The PDK used here is IHP SG13G2 with a modified .lib file: the timing, capacitance and power values were changed, while the .lef, .gds and wire RC files are unchanged. All results below are for the modified .lib, and differ from what the original PDK gives.

<file path="config.mk">
export PLATFORM = ihp-sg13g2
export DESIGN_NAME = stq_drain_l
export DESIGN_NICKNAME = d
export VERILOG_FILES = /design/src/rtl/stq_pkg.sv /design/src/rtl/stq_ptr_mask.sv /design/src/rtl/stq_drain_l.sv
export SDC_FILE = /design/constraint.sdc
export NUM_CORES = 1
export LEC_CHECK = 0
export ABC_AREA = 1
export BUFFER_PORTS_ARGS = -buffer_cell sg13g2_buf_1
export CORE_ASPECT_RATIO = 0.8
export CORE_MARGIN = 20
export CORE_UTILIZATION = 30
export DETAILED_ROUTE_END_ITERATION = 12
export GPL_TIMING_DRIVEN = 0
export LIB_FILES = /design/modified/sg13g2_stdcell_typ_1p20V_25C.lib
export PLACE_DENSITY_LB_ADDON = 0.08
export SLEW_MARGIN = 20
export SYNTH_ARGS = -nofsm -noshare
export SYNTH_HDL_FRONTEND = slang
export SYNTH_HIERARCHICAL = 1
export SYNTH_SLANG_ARGS = --single-unit
</file>
<file path="constraint.sdc">
create_clock -name clk -period 5.1 [get_ports clk]
set_input_delay 1.02 -clock clk [delete_from_list [all_inputs] [get_ports clk]]
set_output_delay 1.02 -clock clk [all_outputs]
set_load 0.005 [all_outputs]
</file>
<file path="src/rtl/stq_pkg.sv">
// rtl/stq_pkg.sv - shared constants and FSM state type for the store-queue drain controller
package stq_pkg;

  localparam int STQ_BUF_COUNT = 32;
  localparam int STQ_PTR_W     = 5;

  typedef enum logic [1:0] {
    IDLE = 2'd0,
    REQ  = 2'd1,
    WAIT = 2'd2
  } stq_drain_state_t;

endpackage

</file>
<file path="src/rtl/stq_ptr_mask.sv">
// rtl/stq_ptr_mask.sv - one- or two-hot entry mask starting at a wrapping pointer
module stq_ptr_mask #(
  parameter int BUF_COUNT = 32,
  parameter int PTR_W     = 5
) (
  input  logic [PTR_W-1:0]     ptr,
  input  logic [1:0]           cnt,
  output logic [BUF_COUNT-1:0] mask
);

  logic [PTR_W-1:0] ptr_next;

  // The second entry wraps naturally through the PTR_W-bit adder.
  assign ptr_next = ptr + PTR_W'(1);

  // Mark ptr for a count of 1 or 2, and ptr+1 as well for a count of 2.
  always_comb begin
    mask = '0;
    if (cnt == 2'd1 || cnt == 2'd2) mask[ptr] = 1'b1;
    if (cnt == 2'd2) mask[ptr_next] = 1'b1;
  end

endmodule

</file>
<file path="src/rtl/stq_drain_l.sv">
// rtl/stq_drain_l.sv - store-queue retire/drain controller; optional pair drain under STQ_DRAIN_PAIR_EN
module stq_drain_l
  import stq_pkg::*;
#(
  parameter int BUF_COUNT = STQ_BUF_COUNT,
  parameter int PTR_W     = STQ_PTR_W
) (
  input  logic                 clk,
  input  logic                 rst,
  input  logic                 stallA,
  input  logic                 ret_en,
  input  logic [1:0]           ret_cnt,
  input  logic [BUF_COUNT-1:0] free,
  output logic [BUF_COUNT-1:0] passe_en,
  output logic                 wr_valid,
  input  logic                 wr_ready,
  output logic [PTR_W-1:0]     wr_idx,
  output logic                 wr_pair,
  input  logic                 wr_ack,
  input  logic                 wr_retry,
  output logic [BUF_COUNT-1:0] free_en,
  output logic [PTR_W:0]       pending,
  output logic                 err
);

  stq_drain_state_t state, state_next;

  logic [PTR_W-1:0]     ret_ptr;
  logic [PTR_W-1:0]     head_ptr;
  logic                 pair_q;
  logic                 pair_ok;
  logic                 ret_valid;
  logic                 ret_acc;
  logic                 ret_ovf;
  logic [1:0]           acc_cnt;
  logic                 drain;
  logic [1:0]           drain_n;
  logic [PTR_W:0]       post_drain;
  logic [PTR_W+1:0]     room_sum;
  logic [PTR_W:0]       pending_next;
  logic [BUF_COUNT-1:0] ret_mask;
  logic [BUF_COUNT-1:0] free_mask;

  // A drain completes only on a non-retry ack while a request is outstanding.
  assign drain   = (state == WAIT) && wr_ack && !wr_retry;
  assign drain_n = drain ? (pair_q ? 2'd2 : 2'd1) : 2'd0;

  // The drain of this cycle frees room for a retire in the same cycle.
  assign post_drain   = pending - {{(PTR_W-1){1'b0}}, drain_n};
  assign room_sum     = {1'b0, post_drain} + {{PTR_W{1'b0}}, ret_cnt};
  assign ret_valid    = ret_en && (ret_cnt == 2'd1 || ret_cnt == 2'd2);
  assign ret_acc      = ret_valid && (room_sum <= (PTR_W+2)'(BUF_COUNT));
  assign ret_ovf      = ret_valid && !ret_acc;
  assign acc_cnt      = ret_acc ? ret_cnt : 2'd0;
  assign pending_next = post_drain + {{(PTR_W-1){1'b0}}, acc_cnt};

`ifdef STQ_DRAIN_PAIR_EN
  assign pair_ok = (pending_next >= (PTR_W+1)'(2)) && !head_ptr[0];
`else
  assign pair_ok = 1'b0;
`endif

  stq_ptr_mask #(.BUF_COUNT(BUF_COUNT), .PTR_W(PTR_W)) u_ret_mask (
    .ptr  (ret_ptr),
    .cnt  (acc_cnt),
    .mask (ret_mask)
  );

  stq_ptr_mask #(.BUF_COUNT(BUF_COUNT), .PTR_W(PTR_W)) u_free_mask (
    .ptr  (head_ptr),
    .cnt  (drain_n),
    .mask (free_mask)
  );

  assign passe_en = rst ? ret_mask : '0;
  assign wr_valid = (state == REQ);
  assign wr_idx   = head_ptr;
  assign wr_pair  = pair_q;

  // Next-state: launch on committed work when not stalled, retry re-enters REQ.
  always_comb begin
    state_next = state;
    case (state)
      IDLE:    if (pending_next != '0 && !stallA) state_next = REQ;
      REQ:     if (wr_ready) state_next = WAIT;
      WAIT:    if (wr_ack) state_next = wr_retry ? REQ : IDLE;
      default: state_next = IDLE;
    endcase
  end

  // State, pointers, occupancy, release strobe and sticky error.
  always_ff @(posedge clk or negedge rst) begin
    if (!rst) begin
      state    <= IDLE;
      ret_ptr  <= '0;
      head_ptr <= '0;
      pending  <= '0;
      pair_q   <= 1'b0;
      free_en  <= '0;
      err      <= 1'b0;
    end else begin
      state   <= state_next;
      pending <= pending_next;
      free_en <= free_mask;
      if (ret_acc) ret_ptr <= ret_ptr + {{(PTR_W-2){1'b0}}, ret_cnt};
      if (drain) head_ptr <= head_ptr + {{(PTR_W-2){1'b0}}, drain_n};
      if (state == IDLE && state_next == REQ) pair_q <= pair_ok;
      else if (drain) pair_q <= 1'b0;
      if (ret_ovf || (wr_ack && state != WAIT) || (state == REQ && free[head_ptr]))
        err <= 1'b1;
    end
  end

endmodule

</file>
<file path="ihp-sg13g2_excerpts/config.mk">
# Excerpt of ihp-sg13g2/config.mk
# The design's config.mk overrides what is set with ?=.
export DONT_USE_CELLS += \
sg13g2_lgcp_1 \
sg13g2_sighold \
sg13g2_slgcp_1 \
sg13g2_dfrbp_2
export IO_PLACER_V ?= Metal2
export IO_PLACER_H ?= Metal3
export CORE_MARGIN ?= 17.5
export PLACE_DENSITY ?= 0.65
export MIN_ROUTING_LAYER    ?= Metal2
export MAX_ROUTING_LAYER    ?= Metal5
</file>
<file path="ihp-sg13g2_excerpts/tech.lef">
# Excerpt of ihp-sg13g2/lef/sg13g2_tech.lef
LAYER Metal1
  TYPE ROUTING ;
  DIRECTION HORIZONTAL ;
  PITCH 0.42 ;
  WIDTH 0.16 ;
END Metal1
LAYER Metal2
  TYPE ROUTING ;
  DIRECTION VERTICAL ;
  PITCH 0.48 ;
  WIDTH 0.20 ;
END Metal2
LAYER Metal3
  TYPE ROUTING ;
  DIRECTION HORIZONTAL ;
  PITCH 0.42 ;
  WIDTH 0.20 ;
END Metal3
LAYER Metal4
  TYPE ROUTING ;
  DIRECTION VERTICAL ;
  PITCH 0.48 ;
  WIDTH 0.20 ;
END Metal4
LAYER Metal5
  TYPE ROUTING ;
  DIRECTION HORIZONTAL ;
  PITCH 0.42 ;
  WIDTH 0.20 ;
END Metal5
# Excerpt of ihp-sg13g2/lef/sg13g2_stdcell.lef
SITE CoreSite
  CLASS CORE ;
  SIZE 0.48 BY 3.78 ;
END CoreSite
</file>
<file path="ihp-sg13g2_excerpts/setRC.tcl">
# Excerpt of ihp-sg13g2/setRC.tcl
# Resistance in kohm and capacitance in pF, per um of wire. Final timing uses extracted values instead.
set_layer_rc -layer Metal2 -resistance 2.53519E-03 -capacitance 1.69121E-04
set_layer_rc -layer Metal3 -resistance 1.54329E-03 -capacitance 1.82832E-04
set_layer_rc -layer Metal4 -resistance 6.31424E-04 -capacitance 1.66454E-04
set_layer_rc -layer Metal5 -resistance 6.84051E-04 -capacitance 8.57431E-05
set_wire_rc -signal -resistance 2.07259E-03 -capacitance 1.73072E-04
set_wire_rc -clock -resistance 2.48603E-03 -capacitance 1.44812E-04
</file>
<file path="ihp-sg13g2_excerpts/modified/cells.lib">
/* modified .lib: these are not the original PDK's values */
/* An excerpt, not the whole library; the values are the modified ones that the flow read. Cells:
   for some kinds of gate, the type with the most total area after synthesis of the first run. Some
   cells of the worst setup path after layout of the first run are included. Some of that path's
   arcs have their delay table, with only the index points near the path's slews and loads. Where
   several tables fit an arc's edges, the slowest sets its delay; tables that set no delay on this
   path are left out. The other tables are samples, cut to their first index points. Everything else
   is left out. */
/* /design/modified/sg13g2_stdcell_typ_1p20V_25C.lib (modified) */
library (sg13g2_stdcell_typ_1p20V_25C) {
  delay_model : table_lookup;
  capacitive_load_unit (1,pf);
  leakage_power_unit : "1pW";
  time_unit : "1ns";
  voltage_unit : "1V";
  nom_voltage : 1.2;
  power_lut_template (POWER_7x7ds1) {
    variable_1 : input_transition_time;
    variable_2 : total_output_net_capacitance;
  }
  lu_table_template (TIMING_DELAY_7x7ds1) {
    variable_1 : input_net_transition;
    variable_2 : total_output_net_capacitance;
  }
  power_lut_template (passive_POWER_7x1ds1) {
    variable_1 : input_transition_time;
  }
  cell (sg13g2_a21oi_1) {
    area : 9.072;
    cell_leakage_power : 196.9;
    pin (Y) {
      direction : "output";
      function : "!((A1*A2)+B1)";
      timing () {
        related_pin : "A1";
        timing_sense : negative_unate;
        timing_type : combinational;
        cell_rise (TIMING_DELAY_7x7ds1) {
          index_1 ("0.0186, 0.0966");
          index_2 ("0.001, 0.0234");
          values ( \
            "0.0562922, 0.214444", \
            "0.0871774, 0.253394" \
          );
        }
      }
    }
    pin (A1) {
      direction : "input";
      capacitance : 0.00343587;
    }
    pin (A2) {
      direction : "input";
      capacitance : 0.00347642;
    }
    pin (B1) {
      direction : "input";
      capacitance : 0.00328125;
    }
  }
  cell (sg13g2_and3_1) {
    area : 12.7008;
    cell_leakage_power : 218.526;
    pin (X) {
      direction : "output";
      function : "(A*B*C)";
      timing () {
        related_pin : "A";
        timing_sense : positive_unate;
        timing_type : combinational;
        cell_rise (TIMING_DELAY_7x7ds1) {
          index_1 ("0.0186, 0.0966");
          index_2 ("0.001, 0.0234");
          values ( \
            "0.0836074, 0.153922", \
            "0.113181, 0.183971" \
          );
        }
      }
    }
    pin (A) {
      direction : "input";
      capacitance : 0.00271322;
    }
    pin (B) {
      direction : "input";
      capacitance : 0.00269042;
    }
    pin (C) {
      direction : "input";
      capacitance : 0.00269905;
    }
  }
  cell (sg13g2_buf_1) {
    area : 7.2576;
    cell_leakage_power : 159.96;
    pin (X) {
      direction : "output";
      function : "A";
      timing () {
        related_pin : "A";
        timing_sense : positive_unate;
        timing_type : combinational;
        cell_fall (TIMING_DELAY_7x7ds1) {
          index_1 ("0.0186, 0.0966");
          index_2 ("0.001, 0.0234");
          values ( \
            "0.0532253, 0.10897", \
            "0.0863361, 0.143557" \
          );
        }
      }
    }
    pin (A) {
      direction : "input";
      capacitance : 0.00226339;
    }
  }
  cell (sg13g2_dfrbpq_1) {
    area : 48.9888;
    cell_leakage_power : 837.246;
    pin (Q) {
      direction : "output";
      function : "IQ";
      timing () {
        related_pin : "CLK";
        timing_sense : non_unate;
        timing_type : rising_edge;
        cell_rise (TIMING_DELAY_7x7ds1) {
          index_1 ("0.0186, 0.0966, 0.174");
          index_2 ("0.001, 0.0234");
          values ( \
            "0.128176, 0.181676", \
            "0.158984, 0.212956", \
            "0.180033, 0.233905" \
          );
        }
      }
    }
    pin (CLK) {
      direction : "input";
      capacitance : 0.00293586;
      internal_power () {
        rise_power (passive_POWER_7x1ds1) {
          index_1 ("0.0186, 0.0966");
          values ( \
            "0.0181168, 0.0174832" \
          );
        }
      }
    }
    pin (D) {
      direction : "input";
      capacitance : 0.0015048;
    }
    pin (RESET_B) {
      direction : "input";
      capacitance : 0.00539186;
    }
    ff (IQ,IQN) {
      clear : "RESET_B'";
      clocked_on : "CLK";
      next_state : "D";
    }
  }
  cell (sg13g2_inv_1) {
    area : 5.4432;
    cell_leakage_power : 97.0249;
    pin (Y) {
      direction : "output";
      function : "!(A)";
      timing () {
        related_pin : "A";
        timing_sense : negative_unate;
        timing_type : combinational;
        cell_fall (TIMING_DELAY_7x7ds1) {
          index_1 ("0.174, 0.3294");
          index_2 ("0.001, 0.0234");
          values ( \
            "0.0347807, 0.104808", \
            "0.044138, 0.13996" \
          );
        }
      }
    }
    pin (A) {
      direction : "input";
      capacitance : 0.0030395;
    }
  }
  cell (sg13g2_nand2_1) {
    area : 7.2576;
    cell_leakage_power : 162.491;
    pin (Y) {
      direction : "output";
      function : "!(A*B)";
      timing () {
        related_pin : "A";
        timing_sense : negative_unate;
        timing_type : combinational;
        cell_rise (TIMING_DELAY_7x7ds1) {
          index_1 ("0.0966, 0.174, 0.3294");
          index_2 ("0.001, 0.0234, 0.039");
          values ( \
            "0.0454538, 0.134694, 0.181263", \
            "0.0563465, 0.16984, 0.221971", \
            "0.0700283, 0.224312, 0.289762" \
          );
        }
      }
      internal_power () {
        related_pin : "B";
        rise_power (POWER_7x7ds1) {
          index_1 ("0.0186, 0.0966");
          index_2 ("0.001, 0.0234, 0.039");
          values ( \
            "0.00262787, 0.00282663, 0.00279338", \
            "0.00242235, 0.00264324, 0.00265024" \
          );
        }
      }
    }
    pin (A) {
      direction : "input";
      capacitance : 0.00305909;
    }
    pin (B) {
      direction : "input";
      capacitance : 0.00315681;
    }
  }
  cell (sg13g2_nor2_1) {
    area : 7.2576;
    cell_leakage_power : 80.4358;
    pin (Y) {
      direction : "output";
      function : "!(A+B)";
      internal_power () {
        related_pin : "B";
        rise_power (POWER_7x7ds1) {
          index_1 ("0.0186, 0.0966");
          index_2 ("0.001, 0.0234, 0.039");
          values ( \
            "0.00225438, 0.00267604, 0.00267857", \
            "0.00217019, 0.00242041, 0.00245625" \
          );
        }
      }
    }
    pin (A) {
      direction : "input";
      capacitance : 0.00374004;
    }
    pin (B) {
      direction : "input";
      capacitance : 0.00359044;
    }
  }
  cell (sg13g2_nor2b_1) {
    area : 9.072;
    pin (Y) {
      direction : "output";
      function : "!(A+!B_N)";
      timing () {
        related_pin : "B_N";
        timing_sense : positive_unate;
        timing_type : combinational;
        cell_rise (TIMING_DELAY_7x7ds1) {
          index_1 ("0.0186, 0.0966");
          index_2 ("0.001, 0.0234");
          values ( \
            "0.0603881, 0.170687", \
            "0.0885604, 0.199067" \
          );
        }
      }
    }
    pin (A) {
      direction : "input";
      capacitance : 0.00359588;
    }
    pin (B_N) {
      direction : "input";
      capacitance : 0.00278709;
    }
  }
  cell (sg13g2_o21ai_1) {
    area : 9.072;
    cell_leakage_power : 124.107;
    pin (Y) {
      direction : "output";
      function : "!((A1+A2)*B1)";
      timing () {
        related_pin : "B1";
        timing_sense : negative_unate;
        timing_type : combinational;
        when : "(!A1 * A2)";
        cell_rise (TIMING_DELAY_7x7ds1) {
          index_1 ("0.0186, 0.0966");
          index_2 ("0.001, 0.0234");
          values ( \
            "0.020969, 0.0830904", \
            "0.0399936, 0.117805" \
          );
        }
      }
    }
    pin (A1) {
      direction : "input";
      capacitance : 0.0034727;
    }
    pin (A2) {
      direction : "input";
      capacitance : 0.00344082;
    }
    pin (B1) {
      direction : "input";
      capacitance : 0.00330592;
    }
  }
  cell (sg13g2_tielo) {
    area : 7.2576;
    cell_leakage_power : 60.7404;
    pin (L_LO) {
      direction : "output";
      function : "0";
    }
  }
  cell (sg13g2_xnor2_1) {
    area : 14.5152;
    cell_leakage_power : 379.796;
    pin (Y) {
      direction : "output";
      function : "!(A^B)";
      timing () {
        related_pin : "A";
        timing_sense : non_unate;
        timing_type : combinational;
        cell_rise (TIMING_DELAY_7x7ds1) {
          index_1 ("0.0186, 0.0966");
          index_2 ("0.001, 0.0234, 0.039");
          values ( \
            "0.0571159, 0.195736, 0.290164", \
            "0.0860347, 0.229512, 0.324323" \
          );
        }
      }
    }
    pin (A) {
      direction : "input";
      capacitance : 0.00697102;
    }
    pin (B) {
      direction : "input";
      capacitance : 0.0063095;
    }
  }
}
</file>
Results with the modified .lib:
# The excerpt's cells in the synthesized netlist of the first run
[synth_cell_usage]
columns = ["cell", "count", "area_um2"]
rows = [
  ["dfrbpq_1", 51, 2498.4],
  ["nor2_1", 79, 573.4],
  ["nand2_1", 67, 486.3],
  ["o21ai_1", 47, 426.4],
  ["nor2b_1", 46, 417.3],
  ["inv_1", 54, 293.9],
  ["a21oi_1", 20, 181.4],
  ["xnor2_1", 11, 159.7],
  ["buf_1", 8, 58.1],
  ["and3_1", 2, 25.4],
  ["tielo", 1, 7.3],
  ["other types (19)", 101, 1085.0],
  ["total", 487, 6212.5],
]

# Worst setup path after layout of the first run, arc by arc
# With extracted wires. A load is pins plus wire; the timer also models wire resistance, so a delay can differ from the table's value at that load.
[layout_path_start]
path_type = "input -> output"
port_arrival_ns = 1.0200
[layout_arcs]
columns = ["cell", "pins", "edge_in_out", "input_wire_delay_ns", "in_slew_ns", "load_cap_pF", "cell_delay_ns", "t_out_ns"]
rows = [
  ["buf_1", "A -> X", "fall -> fall", 0.0000, 0.0001, 0.0103, 0.0683, 1.0883],
  ["inv_1", "A -> Y", "fall -> rise", 0.0001, 0.0405, 0.0114, 0.0404, 1.1289],
  ["nand2_2", "A -> Y", "rise -> fall", 0.0001, 0.0386, 0.0115, 0.0597, 1.1887],
  ["nor2_2", "B -> Y", "fall -> rise", 0.0001, 0.0513, 0.0354, 0.1250, 1.3138],
  ["nand3_1", "A -> Y", "rise -> fall", 0.0003, 0.1347, 0.0172, 0.1982, 1.5122],
  ["nand2_1", "A -> Y", "fall -> rise", 0.0002, 0.1798, 0.0066, 0.0854, 1.5978],
  ["nand2_2", "A -> Y", "rise -> fall", 0.0000, 0.0663, 0.0168, 0.0828, 1.6807],
  ["inv_1", "A -> Y", "fall -> rise", 0.0002, 0.0693, 0.0130, 0.0520, 1.7328],
  ["nand3_1", "A -> Y", "rise -> fall", 0.0001, 0.0465, 0.0065, 0.0907, 1.8236],
  ["o21ai_1", "A2 -> Y", "fall -> rise", 0.0001, 0.0815, 0.0040, 0.0830, 1.9067],
  ["o21ai_1", "B1 -> Y", "rise -> fall", 0.0000, 0.0660, 0.0238, 0.1206, 2.0274],
  ["nor2_2", "B -> Y", "fall -> rise", 0.0001, 0.1218, 0.0129, 0.0852, 2.1127],
  ["buf_1", "A -> X", "rise -> rise", 0.0002, 0.0706, 0.0450, 0.1993, 2.3121],
  ["inv_1", "A -> Y", "rise -> fall", 0.0004, 0.1900, 0.0039, 0.0450, 2.3576],
  ["nor2_1", "B -> Y", "fall -> rise", 0.0000, 0.0318, 0.0120, 0.0883, 2.4459],
  ["nand2_2", "B -> Y", "rise -> fall", 0.0001, 0.0971, 0.0262, 0.1242, 2.5702],
  ["nor2_1", "B -> Y", "fall -> rise", 0.0004, 0.0968, 0.0321, 0.2125, 2.7831],
  ["nand2_1", "B -> Y", "rise -> fall", 0.0006, 0.2322, 0.0045, 0.1060, 2.8896],
  ["o21ai_1", "B1 -> Y", "fall -> rise", 0.0000, 0.0671, 0.0033, 0.0401, 2.9298],
  ["nor2b_1", "B_N -> Y", "rise -> rise", 0.0000, 0.0606, 0.0052, 0.0963, 3.0260],
  ["buf_1", "A -> X", "rise -> rise", 0.0000, 0.0669, 0.0086, 0.0937, 3.1198],
]
[layout_capture]
arrival_ns = 3.1199
t_required_ns = 4.0800
slack_ns = 0.9601

Results with the modified .lib:
==> summary.txt, run 1 <==
STA
  • Final setup fails: 0
  • Final worst-path cycle share: 81.2%
  • Tmin final: roughly 4.1 ns
  • Max-slew violations: 0
  • Final WS setup: slightly below 1 ns
  • Fin. Hold Viols: 0
  • Hold_ws: about 0.28 ns
  • RSZ-0062 raised after global routing: false
  • Fmax: around 240 MHz
  • Worst slew pin tran: 0.316 ns
  • Clk_skew: between 0.006 and 0.007 ns
  • Slew HR: between 80 and 90%
  • Post-route setup TNS: 0 ns
  • Max-fanout violation count: 0

Placed design
  • HPWL Detailed: between 10 and 15 mm
  • RePlAce Congestion: 0.515
  • PortBufs: 117
  • Pre-CTS setup slack: 0.951 ns
  • Placed cells: around 630
  • DP Area: between 7000 and 8000 um^2

Logic synthesis
  • Area contributors post-synth: dfrbpq_1, nor2_1, nand2_1, o21ai_1, nor2b_1
  • Yosys warns: 5
  • Library cells used by synthesis: 30
  • Most frequent cells after synthesis: nor2_1, nand2_1, inv_1
  • Yosys top cell area share: roughly two fifths
  • Simple-gate area share of the yosys netlist: 37.4%
  • Synthesized area: a little over 6000 um^2
  • Count leader, synth: nor2_1
  • XOR/XNOR Fraction of Synth Area: 3.27%
  • Sequential share of the synthesized area: approximately 40%
  • Cell count after synthesis: 487
  • Post-synth top area cell: dfrbpq_1
  • Top_reg_cell synth: dfrbpq_1
  • Syn Area/Cell: 12.8 um^2
  • Multiplexer share of the synthesized area: 0%
  • Seq cells post-synth: between 50 and 60
  • Largest family of logic cells by synthesized area: simple AND/OR/NAND/NOR gates
  • Compound-Gate Fraction of Synth Area: 11.8%

Worst setup path
  • Arrival time at the worst endpoint: roughly 3.1 ns
  • CP max stage delay: roughly 0.21 ns
  • WP data required: about 4.1 ns
  • Slowest cell on crit path: nor2_1
  • Crit-path cells: buf_1 > inv_1 > nand2_2 > nor2_2 > nand3_1 > nand2_1 > nand2_2 > inv_1 > nand3_1 > o21ai_1 > o21ai_1 > nor2_2 > buf_1 > inv_1 > nor2_1 > nand2_2 > nor2_1 > nand2_1 > o21ai_1 > nor2b_1 > buf_1
  • CP Class: input port to output port
  • CP Max Fanout: 8
  • Setup crit end kind: output port
  • Worst setup SP type: input port
  • R2R setup slack: between 3 and 4 ns

Finish
  • Layout area overhead: 20.4%
  • Final Cell Area: 7480 um^2
  • Non-filler cells, final: 643
  • Fillcell total: between 1000 and 1500
  • Util after Layout: a little under two fifths
  • Ant. Diodes: 0
  • Share of post-route cells with drive strength above 1: approximately 8.9%
  • Nets: about 680

GRT
  • Vias in the first global route: about 3800
  • Gr ovfl total: 0
  • All-Layer GR Usage: under 10%
  • Largest net degree at the start of global routing: 11
  • Initial antenna violation count: 0
  • Global-route wire length before repair: roughly 25 mm

Floorplan
  • DIE HEIGHT: roughly 170 um
  • # Taps: 0
  • # rows: 33
  • Starting Density: a little under a third
  • Core ar.: 20000 um^2
  • Die Area: between 30000 and 40000 um^2
  • I/O Pins: 119
  • Die width: between 200 and 250 um

Power and ir drop
  • Sw Share: between 20 and 30%
  • Clock power share: between 10% and 20%
  • Seq pwr share: roughly 57%
  • Total power: around 2.0 mW
  • Pint: ~1.5 mW
  • Gate power share: between 30 and 40%
  • Leak: between 800 and 900 nW
  • VDD IR max: a little under 0.002 V
  • Net switching power: approximately 560 uW
  • PwrDens: approximately 270 nW/um^2

Clock tree
  • H-Tree Depth: 3
  • CTS root buf: buf_8
  • CTS clk-pin slew, worst paths: about 0.030 ns
  • TritonCTS clock tree: done
  • Post_cts resized: 0
  • Worst-skew pair later-pin latency: between 0.15 and 0.2 ns
  • Max clock buf depth: 2
  • # Post-CTS Setup Buffers: 0
  • Number of buffers created by CTS: 9
  • Sinks on Clock Net: a little over 50
  • # hold bufs at CTS: 0

Drt
  • DRT iter0 DRCs: around 130
  • Final wirelength: 15.6 mm
  • ANT nets after route: 0
  • Number of remaining DRC errors: 0
  • DR vias: around 3400
  • TritonRoute pass-1 iters: 4
  • Via density: between 5 and 6
  • Wire per inst: roughly 24 um

Run status
  • Status: finished, final reports clean

Flow run
  • MaxCap Viol Count: 0

Worst hold path
  • Hold crit path type: flop to flop
-- cells in the final DEF (no fill, tap or decap) --
master      n
a21oi_1    20
nand2b_1    9
a21oi_2     1
nand4_1     2
xnor2_1    11
dfrbpq_1   51
a21o_1      2
nor2_2     17
inv_4       1
a221oi_1    5
buf_2       1
nand2_1    67
nand3_1    19
inv_8       1
nand2_2    12
inv_2       6
inv_1      59
and3_1      2
tielo       3
xor2_1      3
nor2b_1    46
buf_8       9
nor3_1     11
nor2b_2     3
o21ai_1    47
nor3_2      5
buf_4       1
nor2_1     79
nor4_1      1
buf_1     148
a22oi_1     1
-- power groups by stage --
stage / clock network [mW] / logic (mW) / registers (mW)
5_1_grt: 0.255 / 0.713 / 1.18
3_3_place_gp: 0 / 0.589 / 1.20
4_1_cts: 0.242 / 0.637 / 1.17
3_5_place_dp: 0 / 0.634 / 1.18
6_report: 0.234 / 0.630 / 1.16
2_1_floorplan: 0 / 0.442 / 1.18
-- layer usage --
layer | GRT usage [%] | part of all wire (%) | wire length (um) | up-vias
Metal1 | - | - | - | 1881
Metal2 | 14.5 | 50 | 7830 | 1525
Metal3 | 11.1 | 49 | 7570 | 33
Metal4 | 0 | 1.1 | 169 | 0
Metal5 | 0 | 0 | 0 | -
-- sequential cells by signal, summed over array words and instances (netlist names) --
signal,flops
free_en,32
ret_ptr,5
state,2
pending,6
wr_idx,5
err,1
-- final cells by class --
type / count / area (um^2) / share of cell area, %
multi-input cells: 363 / 3260 / 43.5
flip-flops and latches: 51 / 2500 / 33.4
repair buffers: 140 / 1020 / 13.6
inverters: 62 / 367 / 4.90
clock buffers: 9 / 212 / 2.84
plain buffers: 10 / 81.6 / 1.09
clock inverters: 5 / 27.2 / 0.364
tie cells: 3 / 21.8 / 0.291
-- cells by family (layout without fill, tap and decap cells) --
kind of cell	Yosys count	count (layout)
and+or+nand+nor	273	273
AOI/OAI and AO/OA	76	76
buffers and inverters	72	226
DFF	51	51
xor gates and xnor gates	14	14
other	1	3
-- worst max-delay path, delay by kind of cell --
kind,cells,cell delay (ns)
simple gates,12,1.36
buf+inv,6,0.50
compound gates,3,0.24
-- path summary, 6_finish.rpt --
path | startpoint | endpoint | cells past startpoint
max in group asynchronous | rst | free_en[24]$_DFF_PN0_ | 5
min in group asynchronous | rst | ret_ptr[1]$_DFFE_PN0P_ | 2
setup reg to reg | state[1]$_DFFE_PN0P_ | state[0]$_DFFE_PN0P_ | 17
setup / recovery | wr_retry | passe_en[28] | 21
hold reg to reg | err$_DFFE_PN0P_ | err$_DFFE_PN0P_ | 2
hold / removal | err$_DFFE_PN0P_ | err$_DFFE_PN0P_ | 2
Note: power is estimated with default switching activity, not from simulation.
==> inputs of run 2 (changes only) <==
Clock period 5.1 ns to 3.5 ns, I/O delays scaled along.
Results with the modified .lib:
==> summary.txt, run 2 (synthesized netlist as in run 1, its figures left out) <==
Finish
  • Layout area overhead: 22.4%
  • Register Area: 2500 um^2 (unchanged)
  • Util after Layout: 38.0% (+0.61 points)
  • Commonest non-fill, non-tap cells in the layout: buf_1, nor2_1, nand2_1
  • Share of post-route cells with drive strength above 1: 9.97% (+1.1 points)
  • Top reg by flops: free_en
  • Largest regs: free_en (32), pending (6)
  • Multi-input logic area: 3280 um^2 (+0.78%)
  • Ant. Diodes: 0 (unchanged)
  • Largest register FFs: 32 (unchanged)
  • Commonest non-fill, non-tap cell in the layout: buf_1
  • Nets: 690 (+1.3%)
  • Non-filler cells, final: 652 (+1.4%)
  • Fillcell total: 1370 (-0.36%)

Floorplan
  • Die Area: 33900 um^2 (unchanged)
  • Starting Density: 31.1% (unchanged)
  • Core ar.: 20000 um^2 (unchanged)
  • Die width: 201 um (unchanged)
  • # rows: 33 (unchanged)
  • I/O Pins: 119 (unchanged)
  • DIE HEIGHT: 169 um (unchanged)
  • # Taps: 0 (unchanged)

Clock tree
  • Number of buffers created by CTS: 9 (unchanged)
  • CTS clk-pin slew, worst paths: 0.03 ns (about the same)
  • TritonCTS clock tree: done
  • CTS root buf: buf_8
  • Sinks on Clock Net: 51 (unchanged)
  • Worst-skew pair later-pin latency: 0.18 ns (about the same)
  • Max clock buf depth: 2 (unchanged)
  • H-Tree Depth: 3 (unchanged)

Worst setup path
  • Slowest cell on crit path: xnor2_1
  • WP data required: 2.80 ns (-1.28 ns)
  • Setup crit end kind: output port
  • CP max stage delay: 0.16 ns (-0.05 ns)
  • Arrival time at the worst endpoint: 2.55 ns (-0.57 ns)
  • CP Class: input port to output port
  • Worst setup SP type: input port
  • Largest delay share family, worst path: simple AND/OR/NAND/NOR gates
  • CP Max Fanout: 8 (unchanged)
  • Buffers plus inverters on the worst setup path: 6 (unchanged)
  • Cell mode on critical path: nor2_2
  • Crit-path cells: buf_1 > inv_1 > nand2_2 > nor2_2 > xnor2_1 > nand2_2 > o21ai_1 > inv_2 > nor3_2 > nor2b_1 > o21ai_1 > nor2_2 > buf_8 > inv_1 > nor2_2 > nor2_1 > nor2_2 > nor2b_1 > nor2b_2 > nor2_1 > nor2b_1 > buf_1

Power and ir drop
  • Leak: 868 nW (-0.71%)
  • Total power: 2.98 mW (+47%)
  • VDD IR max: 0.00285 V (+45%)
  • PwrDens: 392 nW/um^2 (+45%)

Drt
  • Wire per inst: 24.1 um (-0.64%)
  • DRT iter0 DRCs: 165 (+26%)
  • ANT nets after route: 0 (unchanged)
  • TritonRoute pass-1 iters: 4 (unchanged)
  • Via density: 5.32 (-0.61%)
  • Final wirelength: 15.7 mm (+0.75%)
  • DR vias: 3466 (+0.79%)
  • Number of remaining DRC errors: 0 (unchanged)

GRT
  • Initial antenna violation count: 0 (unchanged)
  • Vias in the first global route: 3751 (-0.19%)
  • All-Layer GR Usage: 6.31% (about the same)
  • Gr ovfl total: 0 (unchanged)
  • Largest net degree at the start of global routing: 11 (unchanged)
  • Global-route wire length before repair: 24.7 mm (-0.12%)

STA
  • Max-slew violations: 0 (unchanged)
  • Tmin final: ~3.2 ns
  • Final WS setup: 0.250 ns (-0.710 ns)
  • Worst slew pin tran: 0.316 ns (-0.00000167 ns)
  • Fin. Hold Viols: 0 (unchanged)
  • Max-fanout violation count: 0 (unchanged)
  • Hold_ws: 0.285 ns (+0.0000300 ns)
  • Fmax: approximately 310 MHz
  • Slew HR: 87.4% (about the same)
  • Clk_skew: 0.00588 ns (-0.000136 ns)
  • RSZ-0062 raised after global routing: false
  • Final worst-path cycle share: 92.9%
  • Final setup fails: 0 (unchanged)

Placed design
  • RePlAce Congestion: 0.515 (unchanged)
  • HPWL Detailed: 12.9 mm (unchanged)
  • Placed cells: 629 (unchanged)
  • PortBufs: 117 (unchanged)
  • Pre-CTS setup slack: -0.00891 ns (-0.960 ns)

Run status
  • Status: finished, final reports clean

Worst hold path
  • Hold crit path type: flop to flop

Flow run
  • MaxCap Viol Count: 0 (unchanged)
[run 2: cell types whose count changed in the layout (fill, tap and decap cells not counted)]
cell,change
nor2_1,-2
nor2b_2,+1
buf_1,+6
nor2b_1,-1
nor3_1,-2
buf_8,+1
nor2_2,+2
nor3_2,+2
buf_4,+2
[run 2: repair_timing]
action                     in CTS  in global routing
resized for setup               1                  7
setup endpoints to repair       5                 32
pin swaps                       1                  9
hold buffers                    0                  0
setup buffers                   0                  9
[run 2: worst min-delay path, cell delays in order, from the launching register on]
cell	delay, ns
dfrbpq_1	0.16
a221oi_1	0.05
nand2_1	0.03
[run 2: per-layer routing]
metal | vias up | part of all wire [%] | wire length (um) | global-route usage [%]
Metal2 | 1541 | 51 | 7950 | 14.5
Metal1 | 1901 | - | - | -
Metal3 | 24 | 48 | 7600 | 11.1
Metal4 | 0 | 0.84 | 132 | 0
Metal5 | - | 0 | 0 | 0
[run 2: path summary, 6_finish.rpt]
path / start / to / slack (ns) / cells past startpoint
setup / recovery: wr_retry / passe_en[22] / 0.25 / 22
setup reg to reg: state[1]$_DFFE_PN0P_ / state[0]$_DFFE_PN0P_ / 1.74 / 17
hold reg to reg: err$_DFFE_PN0P_ / err$_DFFE_PN0P_ / 0.28 / 2
min in group asynchronous: rst / ret_ptr[1]$_DFFE_PN0P_ / 0.82 / 2
max in group asynchronous: rst / free_en[24]$_DFF_PN0_ / 1.97 / 5
hold / removal: err$_DFFE_PN0P_ / err$_DFFE_PN0P_ / 0.28 / 2
[run 2: layout make-up]
| cell class | count | share of cell area (%) |
|---|---|---|
| timing repair buffer | 149 | 14.6 |
| clock inverter | 5 | 0.358 |
| clock buffer | 9 | 2.79 |
| inverter | 62 | 4.82 |
| sequential | 51 | 32.9 |
| buffer | 10 | 1.07 |
| multi-input combinational | 363 | 43.2 |
| tie | 3 | 0.286 |
[run 2: per-stage QoR]
step / area (um^2) / setup TNS, ns
finish: 7600 / 0
global route: 7600 / 0
CTS: 7480 / 0
detailed placement: 7240 / -0.0253
global placement: 7080 / 0
floorplan: 6230 / 0
[run 2: report_power, final]
group          internal (mW)  total (mW)  switching [mW]
registers               1.60        1.70          0.0928
logic                  0.361       0.944           0.582
clock network          0.183       0.341           0.158
total                   2.15        2.98           0.833
==> inputs of run 3 (changes only) <==
Settings changed: REMOVE_ABC_BUFFERS set to 1.
Results with the modified .lib:
==> summary.txt, run 3 (synthesized netlist as in run 1, its figures left out) <==
GRT
  • Initial antenna violation count: 0 (unchanged)
  • All-Layer GR Usage: 6.28% (-0.029 points)
  • Largest net degree at the start of global routing: 11 (unchanged)
  • Vias in the first global route: 3657 (-2.5%)
  • Global-route wire length before repair: 24.6 mm (-0.53%)
  • Gr ovfl total: 0 (unchanged)

Finish
  • Largest regs: free_en (32), pending (6)
  • Fillcell total: 1366 (-0.29%)
  • Commonest non-fill, non-tap cells in the layout: buf_1, nor2_1, nand2_1
  • Ant. Diodes: 0 (unchanged)
  • Register Area: 2500 um^2 (unchanged)
  • Non-filler cells, final: 649 (-0.46%)
  • Share of post-route cells with drive strength above 1: 9.24% (-0.72 points)
  • Multi-input logic area: 3280 um^2 (-0.22%)
  • Largest register FFs: 32 (unchanged)
  • Final Cell Area: 7570 um^2 (-0.48%)
  • Layout area overhead: 21.8%
  • Nets: 687 (-0.43%)
  • Commonest non-fill, non-tap cell in the layout: buf_1
  • Top reg by flops: free_en

Drt
  • ANT nets after route: 0 (unchanged)
  • Wire per inst: 24.3 um (+0.88%)
  • Number of remaining DRC errors: 0 (unchanged)
  • WL Metal4: 96 um (-27%)
  • Final wirelength: 15.7 mm (+0.41%)
  • TritonRoute pass-1 iters: 4 (unchanged)
  • Via density: 5.28 (-0.76%)
  • DRT iter0 DRCs: 113 (-32%)
  • Metal3 WL post-DR: 7.30 mm (-4.0%)
  • DR vias: 3424 (-1.2%)
  • Metal2 WL: 8.36 mm (+5.1%)

Clock tree
  • H-Tree Depth: 3 (unchanged)
  • Sinks on Clock Net: 51 (unchanged)
  • Max clock buf depth: 2 (unchanged)
  • # hold bufs at CTS: 0 (unchanged)
  • CTS clk-pin slew, worst paths: 0.03 ns (about the same)
  • Worst-skew pair later-pin latency: 0.18 ns (about the same)
  • CTS root buf: buf_8
  • TritonCTS clock tree: done
  • Number of buffers created by CTS: 9 (unchanged)

STA
  • Slew HR: 84.1% (-3.3 points)
  • Final setup fails: 0 (unchanged)
  • Max-slew violations: 0 (unchanged)
  • Tmin final: 3.25 ns (-0.00167 ns)
  • Clk_skew: 0.00553 ns (-0.000347 ns)
  • Fmax: 308 MHz (about the same)
  • Post-route setup TNS: 0 ns (unchanged)
  • Hold_ws: 0.282 ns (-0.00268 ns)
  • Worst slew pin tran: 0.398 ns (+0.0820 ns)
  • Max-fanout violation count: 0 (unchanged)
  • Final worst-path cycle share: 92.8% (about the same)
  • Fin. Hold Viols: 0 (unchanged)

Power and ir drop
  • Seq pwr share: 56.7% (-0.2 points)
  • Sw Share: 28.1% (+0.12 points)
  • Clock power share: 11.3% (about the same)
  • Net switching power: 836 uW (+0.35%)
  • PwrDens: 394 nW/um^2 (+0.41%)
  • VDD IR max: 0.00458 V (+61%)
  • Pint: 2.14 mW (-0.23%)
  • Gate power share: 32.0% (+0.3 points)
  • Leak: 869 nW (+0.14%)

Floorplan
  • Core ar.: 20000 um^2 (unchanged)
  • DIE HEIGHT: 169 um (unchanged)
  • Starting Density: 31.1% (unchanged)
  • Die Area: 33900 um^2 (unchanged)
  • Die width: 201 um (unchanged)
  • # Taps: 0 (unchanged)
  • # rows: 33 (unchanged)
  • I/O Pins: 119 (unchanged)

Placed design
  • HPWL Detailed: 13.1 mm (+1.2%)
  • DP Area: 7200 um^2 (-0.53%)
  • Placed cells: 625 (-0.64%)
  • PortBufs: 117 (unchanged)
  • RePlAce Congestion: 0.507 (-1.6%)

Worst setup path
  • Worst setup SP type: input port
  • Worst Reg2Reg Path Length in Cells: 17 (unchanged)
  • Arrival time at the worst endpoint: 2.55 ns (about the same)
  • CP Max Fanout: 8 (unchanged)
  • CP Class: input port to output port
  • WP data required: 2.80 ns (about the same)
  • Setup crit end kind: output port

Run status
  • Status: finished, final reports clean

Worst hold path
  • Hold Path Cell Cnt: 2 (unchanged)
  • Hold crit path type: flop to flop

Flow run
  • MaxCap Viol Count: 0 (unchanged)
==> run 3: changes by cell type in the layout (fill, tap and decap cells not counted) <==
| cell | before | now |
|---|---|---|
| buf_8 | 10 | 11 |
| nor2_1 | 77 | 78 |
| buf_2 | 1 | 0 |
| nor2_2 | 19 | 18 |
| buf_4 | 3 | 0 |
| nor2b_2 | 4 | 3 |
| nor2b_1 | 45 | 46 |
==> run 3: layout make-up <==
type	instances	area share (%)
tie cells	3	0.288
clock inverters	5	0.360
inverters	62	4.84
flip-flops and latches	51	33.0
multi-input cells	363	43.3
repair buffers	156	15.4
clock buffers	9	2.81
==> run 3: stage by stage <==
step	setup WS, ns	utilization [%]	power (mW)
after global placement	-0.0168	35.0	2.60
after floorplan	0.601	-	2.35
after global routing	-0.00573	37.8	3.14
after detailed placement	-0.0197	36.0	2.64
after CTS	0.00765	37.4	2.98
final	0.252	37.8	2.98
==> run 3: worst max-delay path: stages <==
cell and delay, ns:
buf_1 0.09, inv_1 0.05, nor2_1 0.06, nand2_1 0.10
nor3_1 0.14, nor2_1 0.07, nor2_1 0.07, nor2_1 0.05
xnor2_1 0.12, nor2_1 0.07, o21ai_1 0.09, nor2_2 0.08
buf_8 0.10, inv_1 0.02, nor2_1 0.08, nand2_2 0.10
buf_1 0.10, nor2_2 0.12, nand2_1 0.09, o21ai_1 0.05
nor2b_1 0.09, buf_1 0.09
==> run 3: timing repair <==
action	CTS	global route
gates resized for setup	1	5
setup buffers	1	9
setup endpoints to repair	8	32
pin swaps	1	9
==> run 3: per-layer routing <==
metal | vias to the layer above | share of wire [%] | global-route usage (%)
Metal1 | 1899 | - | -
Metal2 | 1497 | 53 | 15.1
Metal3 | 28 | 46 | 10.5
Metal4 | 0 | 0.61 | 0.0260
Metal5 | - | 0 | 0
==> run 3: worst paths after layout <==
kind	slack [ns]	endpoint	start
worst min register to register	0.28	err$_DFFE_PN0P_	err$_DFFE_PN0P_
worst min-delay path	0.28	err$_DFFE_PN0P_	err$_DFFE_PN0P_
max in group asynchronous	1.84	free_en[4]$_DFF_PN0_	rst
min in group asynchronous	1.01	free_en[6]$_DFF_PN0_	rst
worst max-delay path	0.25	passe_en[28]	wr_ack
worst max register to register	1.72	state[0]$_DFFE_PN0P_	state[1]$_DFFE_PN0P_
==> run 3: power by group through the flow <==
stage	clock [mW]	combinational [mW]	sequential (mW)
final	0.337	0.953	1.69
after global routing	0.367	1.07	1.70
after CTS	0.347	0.941	1.69
after detailed placement	0	0.931	1.71
after global placement	0	0.831	1.77
after floorplan	0	0.620	1.73
